`src/rtl/daq_pkg.sv`:
```
// Shared DAQ definitions: arbiter state encoding, word width, watchdog terminator
// word and the DAQ type codes used by every producer.
package daq_pkg;

  localparam int DAQ_W = 32;

  localparam logic [DAQ_W-1:0] WD_TERM_WORD = 32'hFFFF_FFFF;

  // Type codes carried in the first word of each producer's packet.
  localparam logic [7:0] DAQT_ENDSTOP = 8'd32;
  localparam logic [7:0] DAQT_SENSOR  = 8'd40;
  localparam logic [7:0] DAQT_DRO     = 8'd48;

  typedef enum logic [1:0] {
    IDLE  = 2'd0,
    GRANT = 2'd1,
    BUSY  = 2'd2
  } arb_state_t;

endpackage

```
`src/rtl/daq_arbiter_rr_pick.sv`:
```
// Combinational round-robin selector: first set req after index `last`,
// wrapping modulo NREQ.
module rr_pick #(
  parameter int NREQ = 4,
  parameter int IW   = $clog2(NREQ)
) (
  input  logic [NREQ-1:0] req,
  input  logic [IW-1:0]   last,
  output logic [IW-1:0]   owner,
  output logic            found
);

  logic [2*NREQ-1:0] dbl;
  logic [NREQ-1:0]   rot;
  logic [IW:0]       start;

  // rot[k] is requester (last+1+k) mod NREQ; a shift of NREQ wraps to req itself.
  always_comb begin
    start = {1'b0, last} + {{IW{1'b0}}, 1'b1};
    dbl   = {req, req} >> start;
    rot   = dbl[NREQ-1:0];
  end

  always_comb begin : pick
    int sum;
    sum   = 0;
    owner = '0;
    found = 1'b0;
    for (int k = 0; k < NREQ; k++) begin
      if (!found && rot[k]) begin
        sum = int'(start) + k;
        if (sum >= NREQ) sum = sum - NREQ;
        owner = IW'(sum);
        found = 1'b1;
      end
    end
  end

endmodule

```
`src/rtl/daq_arbiter.sv`:
```
// Round-robin arbiter sharing the DAQ FIFO between sampling blocks, one packet per grant.
// Optional owner watchdog enabled by defining DAQ_ARB_WATCHDOG_EN.
module daq_arbiter
  import daq_pkg::*;
#(
  parameter int NREQ      = 4,
  parameter int MAX_PKT   = 4,
  parameter int FREE_BITS = 10,
  parameter int WD_CYCLES = 1024
) (
  input  logic                  clk,
  input  logic                  rst_n,
  input  logic [NREQ-1:0]       req,
  output logic [NREQ-1:0]       grant,
  input  logic [NREQ*DAQ_W-1:0] in_data,
  input  logic [NREQ-1:0]       in_valid,
  input  logic [NREQ-1:0]       in_end,
  input  logic [FREE_BITS-1:0]  fifo_free,
  output logic [DAQ_W-1:0]      out_data,
  output logic                  out_valid,
  output logic                  out_end,
  output logic                  stray_err,
  output logic                  wd_err,
  output logic [15:0]           pkt_count,
  output logic [1:0]            dbg_state
);

  localparam int IW = $clog2(NREQ);

  // Handshake: out_valid is a one-cycle write strobe with no ready; the
  // fifo_free >= MAX_PKT check at grant time guarantees room for the packet.
  arb_state_t        state_q, state_d;
  logic [IW-1:0]     owner_q, owner_d, last_q, last_d, pick_owner;
  logic              pick_found, room;
  logic [DAQ_W-1:0]  out_data_q, out_data_d, own_data;
  logic              out_valid_q, out_valid_d, out_end_q, out_end_d;
  logic              stray_q, stray_d, own_valid, own_end, wd_fire;
  logic [15:0]       pkt_q, pkt_d;
  logic [NREQ-1:0]   owner_oh, stray_mask;

  rr_pick #(.NREQ(NREQ), .IW(IW)) u_pick (
    .req   (req),
    .last  (last_q),
    .owner (pick_owner),
    .found (pick_found)
  );

  assign room = (fifo_free >= FREE_BITS'(MAX_PKT));

  always_comb begin
    own_data  = '0;
    own_valid = 1'b0;
    own_end   = 1'b0;
    owner_oh  = '0;
    for (int i = 0; i < NREQ; i++) begin
      if (owner_q == IW'(i)) begin
        own_data    = in_data[i*DAQ_W +: DAQ_W];
        own_valid   = in_valid[i];
        own_end     = in_end[i];
        owner_oh[i] = 1'b1;
      end
    end
  end

  // Only the owner while BUSY may write; everything else is dropped as stray.
  assign stray_mask = in_valid & ~((state_q == BUSY) ? owner_oh : '0);
  assign grant      = (state_q == GRANT) ? owner_oh : '0;

`ifdef DAQ_ARB_WATCHDOG_EN
  localparam int WDW = $clog2(WD_CYCLES + 1);
  logic [WDW-1:0] wd_q, wd_d;
  logic           wd_err_q;

  assign wd_fire = (state_q == BUSY) && !own_valid && (wd_q == WDW'(1));

  always_comb begin
    wd_d = wd_q;
    if (state_q == GRANT || (state_q == BUSY && own_valid)) wd_d = WDW'(WD_CYCLES);
    else if (state_q == BUSY && wd_q != '0)                 wd_d = wd_q - WDW'(1);
  end

  always_ff @(posedge clk or negedge rst_n) begin
    if (!rst_n) begin
      wd_q     <= '0;
      wd_err_q <= 1'b0;
    end else begin
      wd_q     <= wd_d;
      wd_err_q <= wd_err_q | wd_fire;
    end
  end

  assign wd_err = wd_err_q;
`else
  assign wd_fire = 1'b0;
  assign wd_err  = 1'b0;
`endif

  always_comb begin
    state_d     = state_q;
    owner_d     = owner_q;
    last_d      = last_q;
    out_data_d  = out_data_q;
    out_valid_d = 1'b0;
    out_end_d   = 1'b0;
    pkt_d       = pkt_q;
    stray_d     = stray_q | (|stray_mask);
    case (state_q)
      IDLE: begin
        if (pick_found && room) begin
          owner_d = pick_owner;
          state_d = GRANT;
        end
      end
      GRANT: begin
        last_d  = owner_q;
        state_d = BUSY;
      end
      BUSY: begin
        out_data_d  = own_data;
        out_valid_d = own_valid;
        out_end_d   = own_valid && own_end;
        if (own_valid && own_end) begin
          pkt_d   = pkt_q + 16'd1;
          state_d = IDLE;
        end else if (wd_fire) begin
          out_data_d  = WD_TERM_WORD;
          out_valid_d = 1'b1;
          out_end_d   = 1'b1;
          state_d     = IDLE;
        end
      end
      default: state_d = IDLE;
    endcase
  end

  always_ff @(posedge clk or negedge rst_n) begin
    if (!rst_n) begin
      state_q     <= IDLE;
      owner_q     <= '0;
      last_q      <= IW'(NREQ - 1);
      out_data_q  <= '0;
      out_valid_q <= 1'b0;
      out_end_q   <= 1'b0;
      stray_q     <= 1'b0;
      pkt_q       <= '0;
    end else begin
      state_q     <= state_d;
      owner_q     <= owner_d;
      last_q      <= last_d;
      out_data_q  <= out_data_d;
      out_valid_q <= out_valid_d;
      out_end_q   <= out_end_d;
      stray_q     <= stray_d;
      pkt_q       <= pkt_d;
    end
  end

  assign out_data  = out_data_q;
  assign out_valid = out_valid_q;
  assign out_end   = out_end_q;
  assign stray_err = stray_q;
  assign pkt_count = pkt_q;
  assign dbg_state = state_q;

endmodule

```
`config.mk`:
```
export PLATFORM = asap7
export DESIGN_NAME = daq_arbiter
export DESIGN_NICKNAME = d
export VERILOG_FILES = /design/src/rtl/daq_pkg.sv /design/src/rtl/daq_arbiter_rr_pick.sv /design/src/rtl/daq_arbiter.sv
export SDC_FILE = /design/constraint.sdc
export NUM_CORES = 1
export LEC_CHECK = 0
export BUFFER_PORTS_ARGS = -buffer_cell BUFx4_ASAP7_75t_R
export CORE_UTILIZATION = 40
export CORNER = WC
export CTS_CLUSTER_DIAMETER = 50
export CTS_CLUSTER_SIZE = 16
export DETAILED_ROUTE_END_ITERATION = 10
export GPL_ROUTABILITY_DRIVEN = 0
export HOLD_SLACK_MARGIN = 10.0
export PLACE_DENSITY = 0.71
export REMOVE_ABC_BUFFERS = 1
export SYNTH_ARGS = -nofsm -noshare
export SYNTH_HDL_FRONTEND = slang
export SYNTH_SLANG_ARGS = --single-unit
```
`constraint.sdc`:
```
# times in ps, capacitances in fF
create_clock -name clk -period 550 [get_ports clk]
set_input_delay 27.5 -clock clk [delete_from_list [all_inputs] [get_ports clk]]
set_output_delay 27.5 -clock clk [all_outputs]
set_load 2 [all_outputs]
```
`asap7_excerpts/config.mk`:
```
# Some lines of asap7/config.mk
# A value set with ?= is a default, which the design's own settings replace.
export DONT_USE_CELLS          = *x1p*_ASAP7* *xp*_ASAP7*
export DONT_USE_CELLS          += SDF* ICG*
export IO_PLACER_H             ?= M4
export IO_PLACER_V             ?= M5
export MIN_ROUTING_LAYER       ?= M2
export MIN_CLK_ROUTING_LAYER   ?= M4
export MAX_ROUTING_LAYER       ?= M7
```
`asap7_excerpts/tech.lef`:
```
# Some lines of asap7/lef/asap7_tech_1x_201209.lef
LAYER M1
  TYPE ROUTING ;
  DIRECTION VERTICAL ;
  PITCH 0.036 ;
  WIDTH 0.018 ;
END M1
LAYER M2
  TYPE ROUTING ;
  DIRECTION HORIZONTAL ;
  WIDTH 0.018 ;
  PITCH 0.045 0.036 ;
END M2
LAYER M3
  TYPE ROUTING ;
  DIRECTION VERTICAL ;
  PITCH 0.036 ;
  WIDTH 0.018 ;
END M3
LAYER M4
  TYPE ROUTING ;
  DIRECTION HORIZONTAL ;
  PITCH 0.048 ;
  WIDTH 0.024 ;
END M4
LAYER M5
  TYPE ROUTING ;
  DIRECTION VERTICAL ;
  PITCH 0.048 ;
  WIDTH 0.024 ;
END M5
LAYER M6
  TYPE ROUTING ;
  DIRECTION HORIZONTAL ;
  PITCH 0.064 ;
  WIDTH 0.032 ;
END M6
LAYER M7
  TYPE ROUTING ;
  DIRECTION VERTICAL ;
  PITCH 0.064 ;
  WIDTH 0.032 ;
  TYPE ROUTING ;
  DIRECTION VERTICAL ;
END M7
# Some lines of asap7/lef/asap7sc7p5t_28_R_1x_220121a.lef
SITE asap7sc7p5t
  CLASS CORE ;
  SIZE 0.054 BY 0.270 ;
END asap7sc7p5t
```
`asap7_excerpts/setRC.tcl`:
```
# Some lines of asap7/setRC.tcl
# kohm/um and fF/um, for estimates until the routed wires are extracted.
set_layer_rc -layer M2 -resistance 4.62311E-02 -capacitance 1.84542E-01
set_layer_rc -layer M3 -resistance 3.63251E-02 -capacitance 1.53955E-01
set_layer_rc -layer M4 -resistance 2.03083E-02 -capacitance 1.89434E-01
set_layer_rc -layer M5 -resistance 1.93005E-02 -capacitance 1.71593E-01
set_layer_rc -layer M6 -resistance 1.18619E-02 -capacitance 1.76146E-01
set_layer_rc -layer M7 -resistance 1.25311E-02 -capacitance 1.47030E-01
set_wire_rc -signal -resistance 3.23151E-02 -capacitance 1.73323E-01
set_wire_rc -clock -resistance 5.13971E-02 -capacitance 1.44549E-01
```
`asap7_excerpts/cells.lib`:
```
/* Parts of the Liberty data used for synthesis and timing (excerpt, values as in the source). It
   holds, for a selection of cell families, the type with the most instances after synthesis of the
   first run. Some cells of the worst setup path after layout of the first run are included. Delay
   tables are given for some arcs of that path, cut to the rows and columns near its slews and
   loads. Of an arc's conditions, only those that set its delay on the path are kept. The other
   tables are samples, cut to their first index points. Units and nominal conditions, the same in
   each file, are given once. Everything else is left out. */
/* asap7/lib/NLDM/asap7sc7p5t_AO_RVT_SS_nldm_211120.lib.gz */
library (asap7sc7p5t_AO_RVT_SS_nldm_211120) {
  delay_model : table_lookup;
  capacitive_load_unit (1,ff);
  leakage_power_unit : "1pW";
  time_unit : "1ps";
  voltage_unit : "1V";
  nom_temperature : 100;
  nom_voltage : 0.63;
  operating_conditions (PVT_0P63V_100C) {
    process : 1;
    temperature : 100;
    voltage : 0.63;
  }
  lu_table_template (delay_template_7x7_x1) {
    variable_1 : input_net_transition;
    variable_2 : total_output_net_capacitance;
  }
  power_lut_template (power_template_7x7_x1) {
    variable_1 : input_transition_time;
    variable_2 : total_output_net_capacitance;
  }
  cell (AO21x1_ASAP7_75t_R) {
    area : 0.08748;
    leakage_power () {
      value : 1595.57;
    }
    pin (Y) {
      direction : output;
      function : "(A1 * A2) + (B)";
      internal_power () {
        related_pin : "B";
        when : "(!A1 * !A2)";
        rise_power (power_template_7x7_x1) {
          index_1 ("5, 10");
          index_2 ("0.72, 1.44");
          values ( \
            "0.0825674, 0.085276", \
            "0.0801757, 0.0829891" \
          );
        }
      }
    }
    pin (A1) {
      direction : input;
      capacitance : 0.514506;
    }
    pin (A2) {
      direction : input;
      capacitance : 0.528252;
    }
    pin (B) {
      direction : input;
      capacitance : 0.529141;
    }
  }
  cell (AOI21x1_ASAP7_75t_R) {
    area : 0.11664;
    pin (Y) {
      direction : output;
      function : "(!A1 * !B) + (!A2 * !B)";
      timing () {
        related_pin : "B";
        timing_sense : negative_unate;
        timing_type : combinational;
        when : "(A1 * !A2)";
        cell_rise (delay_template_7x7_x1) {
          index_1 ("10, 20");
          index_2 ("0.36, 0.72");
          values ( \
            "14.0341, 16.4854", \
            "17.0664, 19.4792" \
          );
        }
      }
    }
    pin (A1) {
      direction : input;
      capacitance : 1.02945;
    }
    pin (A2) {
      direction : input;
      capacitance : 0.885352;
    }
    pin (B) {
      direction : input;
      capacitance : 1.06635;
    }
  }
}
/* asap7/lib/NLDM/asap7sc7p5t_INVBUF_RVT_SS_nldm_220122.lib.gz */
library (asap7sc7p5t_INVBUF_RVT_SS_nldm_211120) {
  lu_table_template (delay_template_7x7_x1) {
    variable_1 : input_net_transition;
    variable_2 : total_output_net_capacitance;
  }
  cell (BUFx2_ASAP7_75t_R) {
    area : 0.0729;
    pin (Y) {
      direction : output;
      function : "A";
      timing () {
        related_pin : "A";
        timing_sense : positive_unate;
        timing_type : combinational;
        cell_fall (delay_template_7x7_x1) {
          index_1 ("20, 40");
          index_2 ("1.44, 2.88");
          values ( \
            "32.9584, 37.607", \
            "39.9892, 44.6455" \
          );
        }
      }
    }
    pin (A) {
      direction : input;
      capacitance : 0.5065;
    }
  }
  cell (INVx1_ASAP7_75t_R) {
    area : 0.04374;
    leakage_power () {
      value : 707.158;
    }
    pin (Y) {
      direction : output;
      function : "!A";
    }
    pin (A) {
      direction : input;
      capacitance : 0.578766;
    }
  }
  cell (INVx3_ASAP7_75t_R) {
    area : 0.0729;
    pin (Y) {
      direction : output;
      function : "!A";
      timing () {
        related_pin : "A";
        timing_sense : negative_unate;
        timing_type : combinational;
        cell_rise (delay_template_7x7_x1) {
          index_1 ("80, 160, 320");
          index_2 ("5.76, 11.52");
          values ( \
            "40.5314, 56.9898", \
            "54.226, 77.2966", \
            "71.7124, 103.946" \
          );
        }
      }
    }
    pin (A) {
      direction : input;
      capacitance : 1.64217;
    }
  }
}
/* asap7/lib/NLDM/asap7sc7p5t_OA_RVT_SS_nldm_211120.lib.gz */
library (asap7sc7p5t_OA_RVT_SS_nldm_211120) {
  lu_table_template (delay_template_7x7_x1) {
    variable_1 : input_net_transition;
    variable_2 : total_output_net_capacitance;
  }
  cell (OA211x2_ASAP7_75t_R) {
    area : 0.11664;
    pin (Y) {
      direction : output;
      function : "(A1 * B * C) + (A2 * B * C)";
      timing () {
        related_pin : "A2";
        timing_sense : positive_unate;
        timing_type : combinational;
        cell_fall (delay_template_7x7_x1) {
          index_1 ("40, 80, 160");
          index_2 ("1.44, 2.88");
          values ( \
            "58.2497, 64.3504", \
            "70.5449, 76.6304", \
            "88.66, 95.2225" \
          );
        }
      }
    }
    pin (A1) {
      direction : input;
      capacitance : 0.452518;
    }
    pin (A2) {
      direction : input;
      capacitance : 0.481403;
    }
    pin (B) {
      direction : input;
      capacitance : 0.364942;
    }
    pin (C) {
      direction : input;
      capacitance : 0.375156;
    }
  }
}
/* asap7/lib/NLDM/asap7sc7p5t_SEQ_RVT_SS_nldm_220123.lib */
library (asap7sc7p5t_SEQ_RVT_SS_nldm_220123) {
  lu_table_template (delay_template_7x7) {
    variable_1 : input_net_transition;
    variable_2 : total_output_net_capacitance;
  }
  cell (DFFASRHQNx1_ASAP7_75t_R) {
    area : 0.37908;
    pin (QN) {
      direction : output;
      function : "IQN";
      timing () {
        related_pin : "CLK";
        timing_sense : non_unate;
        timing_type : rising_edge;
        cell_fall (delay_template_7x7) {
          index_1 ("20, 40, 80");
          index_2 ("2.88, 5.76, 11.52");
          values ( \
            "109.433, 129.978, 162.66", \
            "116.347, 136.878, 169.595", \
            "127.4, 147.952, 180.674" \
          );
        }
      }
    }
    pin (CLK) {
      direction : input;
      capacitance : 0.433982;
    }
    pin (D) {
      direction : input;
      capacitance : 0.527811;
    }
    pin (RESETN) {
      direction : input;
      capacitance : 0.704025;
    }
    pin (SETN) {
      direction : input;
      capacitance : 1.02641;
    }
    ff (IQN,IQNN) {
      clear : "!SETN";
      clocked_on : "CLK";
      next_state : "!D";
      preset : "!RESETN";
    }
  }
}
/* asap7/lib/NLDM/asap7sc7p5t_SIMPLE_RVT_SS_nldm_211120.lib.gz */
library (asap7sc7p5t_SIMPLE_RVT_SS_nldm_211120) {
  cell (AND2x2_ASAP7_75t_R) {
    area : 0.08748;
    leakage_power () {
      value : 2258.46;
    }
    pin (Y) {
      direction : output;
      function : "(A * B)";
    }
    pin (A) {
      direction : input;
      capacitance : 0.447496;
    }
    pin (B) {
      direction : input;
      capacitance : 0.490388;
    }
  }
}
```
* The excerpt's cells in the synthesized netlist of the first run
** Cells by type
- AO21x1 :: count 70, area 6.124 sq um
- INVx1 :: count 64, area 2.799 sq um
- AND2x2 :: count 61, area 5.336 sq um
- DFFASRHQNx1 :: count 57, area 21.608 sq um
- OA211x2 :: count 28, area 3.266 sq um
- BUFx2 :: count 25, area 1.822 sq um
- AOI21x1 :: count 14, area 1.633 sq um
- types not in the excerpt (23) :: count 129, area 13.982 sq um
- all cells :: count 448, area 56.570 sq um

* Slew, load and delay along the final worst setup path of the first run
With extracted wires. A load is pins plus wire; the timer also models wire resistance, so a delay can differ from the table's value at that load.
** Launch
- Path kind :: reg-to-reg
- Clock arrival at the launching flip-flop :: 86.6 ps
** Arcs
- DFFASRHQNx1 :: timing arc CLK to QN, edge in and out rise to fall, wire delay to the input 0.0 ps, input transition 28.4 ps, fanout 12, output load 8.49 fF, cell delay 148.0 ps
- INVx3 :: timing arc A to Y, edge in and out fall to rise, wire delay to the input 0.8 ps, input transition 117.2 ps, fanout 8, output load 6.57 fF, cell delay 49.5 ps
- BUFx5 :: timing arc A to Y, edge in and out rise to rise, wire delay to the input 0.5 ps, input transition 62.1 ps, fanout 49, output load 34.72 fF, cell delay 79.1 ps
- OA211x2 :: timing arc A1 to Y, edge in and out rise to rise, wire delay to the input 25.7 ps, input transition 141.8 ps, fanout 1, output load 1.27 fF, cell delay 70.1 ps
- AOI21x1 :: timing arc B to Y, edge in and out rise to fall, wire delay to the input 0.1 ps, input transition 24.7 ps, fanout 1, output load 0.71 fF, cell delay 15.3 ps
- OA211x2 :: timing arc A2 to Y, edge in and out fall to fall, wire delay to the input 0.1 ps, input transition 42.6 ps, fanout 1, output load 0.67 fF, cell delay 55.8 ps
- BUFx2 :: timing arc A to Y, edge in and out fall to fall, wire delay to the input 0.1 ps, input transition 25.1 ps, fanout 1, output load 1.14 fF, cell delay 33.8 ps
- AOI21x1 :: timing arc B to Y, edge in and out fall to rise, wire delay to the input 0.1 ps, input transition 13.4 ps, fanout 1, output load 0.57 fF, cell delay 16.5 ps
** At the end point
- Arrival :: 581.9 ps
- Data required time :: 606.4 ps
- Slack :: 24.5 ps

==> summary.md, run 1 <==
| Metric | Value |
|---|---|
| IO Port Bufs | `~210` |
| Worst Path Max Fanout | `49` |
| Antenna-violating nets left | `0` |
| Num CTS Buffers | `9` |
| Critical Path Slowest Stage Cell | `DFFASRHQNx1_ASAP7_75t_R` |
| Number of buffers on the longest clock path | `2` |
| Core region area | `137 um^2` |
| Int Pwr | `approximately 0.43 mW` |
| Post-route worst setup slack | `about 24 ps` |
| Startpoint type of the worst setup path | `flop` |
| Yosys cell types | `30` |
| Die width | `13.9 um` |
| Post-synth top area cell | `DFFASRHQNx1_ASAP7_75t_R` |
| CTS sink count | `57` |
| Count of boundary I/O pins | `between 200 and 250` |
| Normalized max-slew margin | `0.308` |
| Net count reported at finish | `between 800 and 900` |
| Cell area power density | `about 8000 nW/um^2` |
| Number of warnings reported in the yosys synthesis log | `1` |
| Category of the worst setup path capture point | `flop` |
| Layout cell share with drive strength beyond 1 | `0.541` |
| GRT Residual Overflow | `0` |
| Mean Syn Cell Area | `~0.13 um^2` |
| Post-synthesis simple-gate area fraction | `0.216` |
| Largest net degree at the start of global routing | `50` |
| Number of design-rule violations left by the first detailed-router iteration | `between 90 and 100` |
| Setup Fix Bufs, Post-CTS | `0` |
| WP data required | `roughly 610 ps` |
| Signed area change from the synthesized netlist to the final layout | `49.7%` |
| Full die area | `between 150 and 200 um^2` |
| Row count | `between 40 and 50` |
| Height of the chip | `around 14 um` |
| Crit path time final | `approximately 530 ps` |
| Dominant combinational cell family by area after synthesis | `compound AO/OA/AOI/OAI gates` |
| Slew @ Worst Pin | `roughly 220 ps` |
| Max capacitance violation total | `0` |
| Layout filler cell count | `around 760` |
| DR WL/cell | `a little under 2 um` |
| Wire length after detailed routing | `approximately 1.6 mm` |
| DRC errors left | `0` |
| Xor and xnor fraction of the mapped netlist area | `0.0387` |
| Overall fraction of global-route tracks in use | `0.101` |
| Via-to-Cell Ratio | `~6.3` |
| Maximum single-stage delay on the critical path | `roughly 150 ps` |
| Root cell of the clock tree | `BUFx4_ASAP7_75t_R` |
| Most common library cell in the layout ignoring fill and taps | `BUFx4_ASAP7_75t_R` |
| Share of Yosys cell area claimed by the top area cell type | `0.382` |
| Top post-synthesis cells by area | `DFFASRHQNx1_ASAP7_75t_R (38%), AO21x1_ASAP7_75t_R (11%), AND2x2_ASAP7_75t_R (9.4%), OA211x2_ASAP7_75t_R (5.8%), INVx1_ASAP7_75t_R (4.9%)` |
| Switching power | `0.247 mW` |
| Largest clock skew in the final design | `between 5 and 6 ps` |
| Status | `completed` |
| Clock latency on the worst-skew pair | `roughly 90 ps` |
| IR drop worst, VDD | `around 2.7 mV` |
| Setup violators final | `0` |
| Number of iterations in the first detailed-routing pass | `4` |
| FMAX | `1900 MHz` |
| Vias in the first global route | `5091` |
| Combinational cell fraction of total power | `0.623` |
| Synth Instances | `between 400 and 500` |
| Compound-Gate Fraction of Synth Area | `0.266` |
| Arrival time at the worst endpoint | `between 500 and 600 ps` |
| Netlist area before placement | `56.6 um^2` |
| H-tree depth | `3` |
| Share of the core filled with cells | `0.617` |
| Starting density of the core | `0.412` |
| First-pass GRT wire length | `2.49 mm` |
| Aggregate negative setup slack | `0 ps` |
| Commonest non-fill, non-tap cells in the layout | `BUFx4_ASAP7_75t_R (215), AO21x1_ASAP7_75t_R (70), INVx1_ASAP7_75t_R (63)` |
| Count of buffer and inverter cells on the critical path | `3` |
| Clock tree from TritonCTS | `built` |
| Top cell family by delay on the critical path | `buffers and inverters` |
| Static power due to leakage | `approximately 990 nW` |
| CTS clock-pin slew for the worst setup and hold paths | `28 ps` |
| Part of the power in registers | `0.246` |
| Count of pins over their slew limit | `0` |
| Count of state elements after synthesis | `between 50 and 60` |
| HPWL Detailed | `~1.2 mm` |
| Final cycle utilization of the critical path | `0.955` |
| Category of the critical setup timing path | `reg2reg` |
| RSZ-0062 raised after global routing | `false` |
| Fraction of the mapped netlist area in adder cells | `0` |
| Pre-CTS setup slack | `about 65 ps` |
| Antenna diodes | `0` |
| Min-Delay Path Class | `in2reg` |
| Sequential fraction of the synthesis area | `0.382` |
| Clock power frac | `0.130` |
| Total vias in the final route | `about 5000` |
| Final Hold Viols | `0` |
| Net switching fraction of the power | `0.363` |
| Chain of cells forming the critical path | `INVx3, BUFx5, OA211x2, AOI21x1, OA211x2, BUFx2, AOI21x1` |
-- Yosys cell counts, drive strengths merged --
master,number
OR2,28
OR4,9
OA33,1
OAI22,4
INV,66
BUF,31
AO21,70
AOI21,14
AO222,7
TIEHI,1
XNOR2,13
AND2,61
OR3,14
OR5,3
NAND2,15
DFFASRHQN,57
OA21,5
OA211,28
NOR2,4
AND4,1
OAI21,7
TIELO,1
AO221,1
AO32,5
AND3,2
-- registers in the layout, summed over array words and instances, names as in the netlist --
signal / cells
out_valid: 1
owner_q: 2
stray_err: 1
out_data: 32
pkt_count: 16
out_end: 1
last_q: 2
dbg_state: 2
-- per-layer routing --
metal | wire [um] | GRT usage
M2 | 525 | 0.205
M6 | 0 | 0
M3 | 686 | 0.181
M7 | 0 | 0
M4 | 242 | 0.0681
M5 | 117 | 0.0490
-- through the flow --
| stage | power [mW] | std cells | hold WS (ps) | area [um^2] |
|---|---|---|---|---|
| after floorplan | 0.462 | 473 | -15.3 | 56.6 |
| after global placement | 0.583 | 773 | 79.5 | 80.8 |
| after detailed placement | 0.588 | 773 | 80.6 | 80.8 |
| after CTS | 0.684 | 810 | 10.2 | 84.4 |
| after global routing | 0.710 | 814 | 10.4 | 84.7 |
| final | 0.679 | 814 | 14.0 | 84.7 |
-- area by class of cell --
cell class	count	area [um^2]	share of cell area
Inverter	66	3.00	0.0355
Tap cell	86	2.51	0.0296
Tie cell	58	2.54	0.0299
Clock buffer	16	2.10	0.0248
Timing Repair Buffer	239	23.5	0.278
Sequential cell	57	21.6	0.255
Multi-Input combinational cell	292	29.4	0.348
-- path summary, 6_finish.rpt --
check / startpoint / endpoint / slack, ps / cells past startpoint
worst min-delay path: in_data[37] / out_data[5] / 14 / 4
min in group asynchronous: rst_n / pkt_count[12] / 16 / 3
max in group asynchronous: rst_n / stray_err / 404 / 4
worst max register to register: owner_q[1] / out_data[2] / 24 / 7
worst min register to register: out_data[14] / out_data[14] / 84 / 1
worst max-delay path: owner_q[1] / out_data[2] / 24 / 7
-- repair_timing --
action	4_1_cts	5_1_grt
endpoints found under the hold margin	65	4
hold buffers	21	4
gates resized for setup	0	1
setup endpoints to repair	0	1
-- power groups by stage --
stage          sequential (mW)  clock (mW)  combinational (mW)
5_1_grt                  0.170      0.0926               0.447
3_3_place_gp             0.169           0               0.415
6_report                 0.167      0.0885               0.423
3_5_place_dp             0.170           0               0.418
2_1_floorplan            0.180           0               0.282
4_1_cts                  0.167      0.0893               0.427
-- logic make-up after synthesis --
| kind of cell | after synthesis |
|---|---|
| compound gates | 142 |
| xor+xnor | 13 |
| buf+inv | 97 |
| flops | 57 |
| other cells | 2 |
| simple gates | 137 |
-- worst min-delay path, cell delays in order --
cell and delay, ps:
BUFx4_ASAP7_75t_R 35, AOI21x1_ASAP7_75t_R 15, OA211x2_ASAP7_75t_R 37, AOI21x1_ASAP7_75t_R 12
Power figures use the tool's default switching activity.
==> run 2, diff against run 1 <==
- CTS_CLUSTER_SIZE: 16 -> not set
- RECOVER_POWER: not set -> 25
==> run 2 against run 1 <==
Effect of this change: the run now ends with slew limit unresolved; largest cell class unchanged; first-iteration DRC count did not move; hold slack did not move; clock skew did not move; fmax did not move; global-route usage did not move; via count did not move; power barely moved; core utilization barely moved; die area did not move; non-clock buffer count did not move.
==> summary.md, run 2 (synthesized netlist as in run 1, its figures left out) <==
| Metric | Value |
|---|---|
| Global-route track usage on M3 | `0.181 (unchanged)` |
| Pre-CTS setup slack | `64.8 ps (unchanged)` |
| FMAX | `1900 MHz (unchanged)` |
| Worst Path Max Fanout | `49 (unchanged)` |
| Row count | `43 (unchanged)` |
| WP data required | `606 ps (about the same)` |
| Startpoint type of the worst setup path | `flop` |
| Number of design-rule violations left by the first detailed-router iteration | `96 (unchanged)` |
| Layout cell share with drive strength beyond 1 | `0.541 (unchanged)` |
| CTS sink count | `57 (unchanged)` |
| Clock tree from TritonCTS | `built` |
| Combinational cell fraction of total power | `0.623 (about the same)` |
| Cell area power density | `8020 nW/um^2 (about the same)` |
| Count of boundary I/O pins | `210 (unchanged)` |
| Category of the worst setup path capture point | `flop` |
| Vias in the first global route | `5091 (unchanged)` |
| Share of the core filled with cells | `0.617 (about the same)` |
| Chain of cells forming the critical path | `INVx3, BUFx5, OA211x2, AOI21x1, OA211x2, BUFx2, AOI21x1` |
| M2 track utilization from global routing | `0.205 (unchanged)` |
| Clock latency on the worst-skew pair | `88 ps (about the same)` |
| Clock power frac | `0.130 (about the same)` |
| Height of the chip | `13.9 um (unchanged)` |
| Category of the critical setup timing path | `reg2reg` |
| Status | `finished, violations left` |
| Worst slack on hold paths | `14.0 ps (unchanged)` |
| DR WL/cell | `1.93 um (unchanged)` |
| Via-to-Cell Ratio | `6.26 (unchanged)` |
| Setup Fix Bufs, Post-CTS | `0 (unchanged)` |
| Commonest non-fill, non-tap cells in the layout | `BUFx4_ASAP7_75t_R (214), AO21x1_ASAP7_75t_R (70), INVx1_ASAP7_75t_R (63)` |
| Die width | `13.9 um (unchanged)` |
| Area occupied by registers | `21.6 um^2 (unchanged)` |
| Post-route worst setup slack | `24.5 ps (unchanged)` |
| Root cell of the clock tree | `BUFx4_ASAP7_75t_R` |
| Final Hold Viols | `0 (unchanged)` |
| First-pass GRT wire length | `2.49 mm (unchanged)` |
| Normalized max-slew margin | `-0.00488 (-0.313)` |
| Static power due to leakage | `990 nW (about the same)` |
| GRT Residual Overflow | `0 (unchanged)` |
| IR drop worst, VDD | `2.73 mV (about the same)` |
| Core region area | `137 um^2 (unchanged)` |
| GRT busiest layer | `M2` |
| Setup violators final | `0 (unchanged)` |
| HPWL Detailed | `1.22 mm (unchanged)` |
| Wire length after detailed routing | `1.57 mm (unchanged)` |
| IO Port Bufs | `206 (unchanged)` |
| DRC errors left | `0 (unchanged)` |
| H-tree depth | `3 (unchanged)` |
| Maximum single-stage delay on the critical path | `148 ps (about the same)` |
| Num CTS Buffers | `9 (unchanged)` |
| Largest net degree at the start of global routing | `50 (unchanged)` |
| Max capacitance violation total | `0 (unchanged)` |
| Post-route insts no fill | `814 (unchanged)` |
| Full die area | `193 um^2 (unchanged)` |
| Largest clock skew in the final design | `5.88 ps (unchanged)` |
| Crit path time final | `526 ps (unchanged)` |
| Antenna diodes | `0 (unchanged)` |
| Signed area change from the synthesized netlist to the final layout | `49.7% (about the same)` |
| Violations in the final reports | `slew limit` |
| Critical Path Slowest Stage Cell | `DFFASRHQNx1_ASAP7_75t_R` |
| Total area of multi-input combinational cells | `29.4 um^2 (unchanged)` |
| Number of iterations in the first detailed-routing pass | `4 (unchanged)` |
| M4 capacity usage during global routing | `0.0681 (unchanged)` |
| Starting density of the core | `0.412 (unchanged)` |
| Int Pwr | `0.432 mW (about the same)` |
| Count of buffer and inverter cells on the critical path | `3 (unchanged)` |
| Overall fraction of global-route tracks in use | `0.101 (unchanged)` |
| Final cycle utilization of the critical path | `0.955 (unchanged)` |
| Net switching fraction of the power | `0.363 (about the same)` |
| Total vias in the final route | `5095 (unchanged)` |
| Slew @ Worst Pin | `322 ps (+100 ps)` |
| CTS clock-pin slew for the worst setup and hold paths | `28 ps (about the same)` |
| Arrival time at the worst endpoint | `582 ps (about the same)` |
| Most common library cell in the layout ignoring fill and taps | `BUFx4_ASAP7_75t_R` |
| Number of buffers on the longest clock path | `2 (unchanged)` |
| Top cell family by delay on the critical path | `buffers and inverters` |
| Aggregate negative setup slack | `0 ps (unchanged)` |
| Min-Delay Path Class | `in2reg` |
| Net count reported at finish | `875 (unchanged)` |
| Count of pins over their slew limit | `19 (+19)` |
| Switching power | `0.247 mW (unchanged)` |
| Largest register FFs | `32 (unchanged)` |
| Layout filler cell count | `761 (unchanged)` |
| Number of cells after detailed placement | `773 (unchanged)` |
| Part of the power in registers | `0.246 (about the same)` |
| RSZ-0062 raised after global routing | `false` |
| Antenna-violating nets left | `0 (unchanged)` |
## run 2: changes by cell type in the layout (fill, tap and decap cells not counted)
cell               previous run  this run
BUFx2_ASAP7_75t_R            30        31
BUFx4_ASAP7_75t_R           215       214
## run 2: cell type report
class | count | share of cell area
repair buffers | 239 | 0.277
inverters | 66 | 0.0355
well taps | 86 | 0.0296
multi-input cells | 292 | 0.348
flip-flops and latches | 57 | 0.255
clock buffers | 16 | 0.0248
tie cells | 58 | 0.0300
## run 2: power groups by stage
stage	Combinational [mW]	Clock [mW]	Sequential, mW
2_1_floorplan	0.282	0	0.180
3_3_place_gp	0.415	0	0.169
3_5_place_dp	0.418	0	0.170
4_1_cts	0.427	0.0893	0.167
5_1_grt	0.447	0.0926	0.170
6_report	0.423	0.0885	0.167
## run 2: per-layer routing
layer  up-vias  part of all wire  wire length [um]
M7           -                 0                 0
M6           0                 0                 0
M5           0             0.074               117
M4         110              0.15               242
M3         397              0.44               686
M2        2606              0.33               525
M1        1982                 -                 -
## run 2: timing repair
| item | in CTS | in global routing |
|---|---|---|
| setup endpoints to repair | 0 | 1 |
| hold endpoints to repair | 65 | 4 |
| hold buffers | 21 | 4 |
| gates resized for setup | 0 | 1 |
## run 2: final timing paths
path | start | endpoint | slack, ps | cells after the start
max | owner_q[1] | out_data[2] | 24 | 7
min | in_data[37] | out_data[5] | 14 | 4
max reg2reg | owner_q[1] | out_data[2] | 24 | 7
min reg2reg | out_data[14] | out_data[14] | 84 | 1
max in group asynchronous | rst_n | stray_err | 332 | 4
min in group asynchronous | rst_n | pkt_count[12] | 51 | 3
## run 2: tightest hold or removal path: cells and delay by family
kind / cells / cell delay (ps)
AOI/OAI and AO/OA: 3 / 64
buffers and inverters: 1 / 35
## run 2: per-stage QoR
stage               power, mW  area [um^2]
global placement        0.583         80.8
floorplan               0.462         56.6
global route            0.710         84.7
finish                  0.679         84.7
detailed placement      0.588         80.8
CTS                     0.684         84.4
==> run 3, diff against run 2 <==
- RECOVER_POWER: 25 -> 100
==> run 3 against run 2 <==
Effect of this change: register-to-register slack barely moved; hold slack barely moved; sequential share of layout area barely moved; flip-flop and latch count did not move; clock power barely moved; combinational power barely moved; clock skew did not move; count of clock-buffer cells in the layout did not move; sequential power barely moved; final area barely moved; the flow still finishes with violations (slew limit); die area did not move; highest routed layer unchanged.
==> summary.md, run 3 (synthesized netlist as in run 1, its figures left out) <==
| Metric | Value |
|---|---|
| Status | `finished, violations left` |
| Violations in the final reports | `slew limit` |
| Slew @ Worst Pin | `322 ps (unchanged)` |
| Layout filler cell count | `762 (+0.13%)` |
| Number of cells after detailed placement | `773 (unchanged)` |
| Count of pins over their slew limit | `19 (unchanged)` |
| Normalized max-slew margin | `-0.00488 (unchanged)` |
| Min-delay src | `in_data[37]` |
| M2 routed wirelength after detailed routing | `525 um (unchanged)` |
| Static power due to leakage | `989 nW (about the same)` |
| Number of buffers on the longest clock path | `2 (unchanged)` |
| Most common library cell in the layout ignoring fill and taps | `BUFx4_ASAP7_75t_R` |
| Total power of the final layout | `0.679 mW (about the same)` |
| Category of the critical setup timing path | `reg2reg` |
| Root cell of the clock tree | `BUFx4_ASAP7_75t_R` |
| CTS clock-pin slew for the worst setup and hold paths | `28 ps (about the same)` |
| Cell area power density | `8020 nW/um^2 (about the same)` |
| FMAX | `1900 MHz (unchanged)` |
| WP data required | `606 ps (about the same)` |
| Number of iterations in the first detailed-routing pass | `4 (unchanged)` |
| Pre-CTS setup slack | `64.8 ps (unchanged)` |
| Detail Route M3 WL | `686 um (unchanged)` |
| Category of the worst setup path capture point | `flop` |
| IO Port Bufs | `206 (unchanged)` |
| Max capacitance violation total | `0 (unchanged)` |
| CTS sink count | `57 (unchanged)` |
| Signed area change from the synthesized netlist to the final layout | `49.7% (about the same)` |
| GRT Residual Overflow | `0 (unchanged)` |
| Commonest non-fill, non-tap cells in the layout | `BUFx4_ASAP7_75t_R (214), AO21x1_ASAP7_75t_R (70), INVx1_ASAP7_75t_R (63)` |
| Overall fraction of global-route tracks in use | `0.101 (unchanged)` |
| H-tree depth | `3 (unchanged)` |
| Via-to-Cell Ratio | `6.26 (unchanged)` |
| Dpl cell area | `80.8 um^2 (unchanged)` |
| Post-route worst setup slack | `24.5 ps (unchanged)` |
| DR WL/cell | `1.93 um (unchanged)` |
| DRC errors left | `0 (unchanged)` |
| Worst setup startpoint | `owner_q[1]` |
| Post-layout instance area | `84.7 um^2 (about the same)` |
| Num CTS Buffers | `9 (unchanged)` |
| Crit path time final | `526 ps (unchanged)` |
| Antenna diodes | `0 (unchanged)` |
| Height of the chip | `13.9 um (unchanged)` |
| Core region area | `137 um^2 (unchanged)` |
| Worst r2r src | `owner_q[1]` |
| HPWL Detailed | `1.22 mm (unchanged)` |
| Startpoint type of the worst setup path | `flop` |
| Row count | `43 (unchanged)` |
| Arrival time at the worst endpoint | `582 ps (about the same)` |
| Clock tree from TritonCTS | `built` |
| Die width | `13.9 um (unchanged)` |
| Min-Delay Path Class | `in2reg` |
| Largest clock skew in the final design | `5.88 ps (unchanged)` |
| Vias in the first global route | `5091 (unchanged)` |
| Setup violators final | `0 (unchanged)` |
| Full die area | `193 um^2 (unchanged)` |
| Worst Path Max Fanout | `49 (unchanged)` |
| Total vias in the final route | `5095 (unchanged)` |
| Final Hold Viols | `0 (unchanged)` |
| Total length of routed M4 wires | `242 um (unchanged)` |
| Starting density of the core | `0.412 (unchanged)` |
| Count of boundary I/O pins | `210 (unchanged)` |
| Largest register FFs | `32 (unchanged)` |
| Clock latency on the worst-skew pair | `88 ps (about the same)` |
| Final cycle utilization of the critical path | `0.955 (unchanged)` |
| Number of design-rule violations left by the first detailed-router iteration | `96 (unchanged)` |
| Antenna-violating nets left | `0 (unchanged)` |
| Layout cell share with drive strength beyond 1 | `0.541 (unchanged)` |
| Net count reported at finish | `875 (unchanged)` |
| Post-route insts no fill | `814 (unchanged)` |
| First-pass GRT wire length | `2.49 mm (unchanged)` |
| RSZ-0062 raised after global routing | `false` |
| Wire length after detailed routing | `1.57 mm (unchanged)` |
| Largest net degree at the start of global routing | `50 (unchanged)` |
| IR drop worst, VDD | `2.73 mV (about the same)` |
[run 3: cell count changes in the layout (fill, tap and decap cells not counted)]
cell,delta
BUFx3_ASAP7_75t_R,-1
BUFx2_ASAP7_75t_R,+1
[run 3: critical path, stage by stage, from the launching register on]
cell	delay, ps
DFFASRHQNx1_ASAP7_75t_R	148
INVx3_ASAP7_75t_R	49
BUFx5_ASAP7_75t_R	79
OA211x2_ASAP7_75t_R	70
AOI21x1_ASAP7_75t_R	15
OA211x2_ASAP7_75t_R	56
BUFx2_ASAP7_75t_R	34
AOI21x1_ASAP7_75t_R	16
[run 3: metrics by stage]
stage	TNS [ps]	utilization	hold slack, ps
after floorplan	-15418	-	-15.3
after global placement	0	0.588	79.5
after detailed placement	0	0.588	80.6
after CTS	0	0.615	10.2
after global routing	0	0.617	10.4
final	0	0.617	14.0
[run 3: final cells by class]
type                       instances  area [um^2]  area share
tap                               86         2.51      0.0296
tie                               58         2.54      0.0300
clock buffer                      16         2.10      0.0248
inverter                          66         3.00      0.0355
multi-input combinational        292         29.4       0.348
sequential                        57         21.6       0.255
timing repair buffer             239         23.5       0.277
[run 3: repair_timing]
action	in CTS	in global routing
endpoints found under the hold margin	65	4
setup endpoints to repair	0	1
setup buffers	0	0
resized for setup	0	1
hold buffers	21	4
[run 3: routing by layer]
layer,track usage,share of wire,vias up
M7,0,0,-
M6,0,0,0
M5,0.0490,0.074,0
M4,0.0681,0.15,110
M3,0.181,0.44,397
M2,0.205,0.33,2606
M1,-,-,1982
[run 3: worst paths after layout]
path,endpoint,slack [ps],cells past startpoint
max,out_data[2],24,7
min,out_data[5],14,4
max reg2reg,out_data[2],24,7
min reg2reg,out_data[14],84,1
max in group asynchronous,stray_err,332,4
min in group asynchronous,pkt_count[12],51,3
[run 3: report_power, final]
part           internal [mW]  switching [mW]  leakage (nW)
clock network         0.0551          0.0333          37.5
logic                  0.233           0.189           820
registers              0.143          0.0243           131
total                  0.431           0.247           989
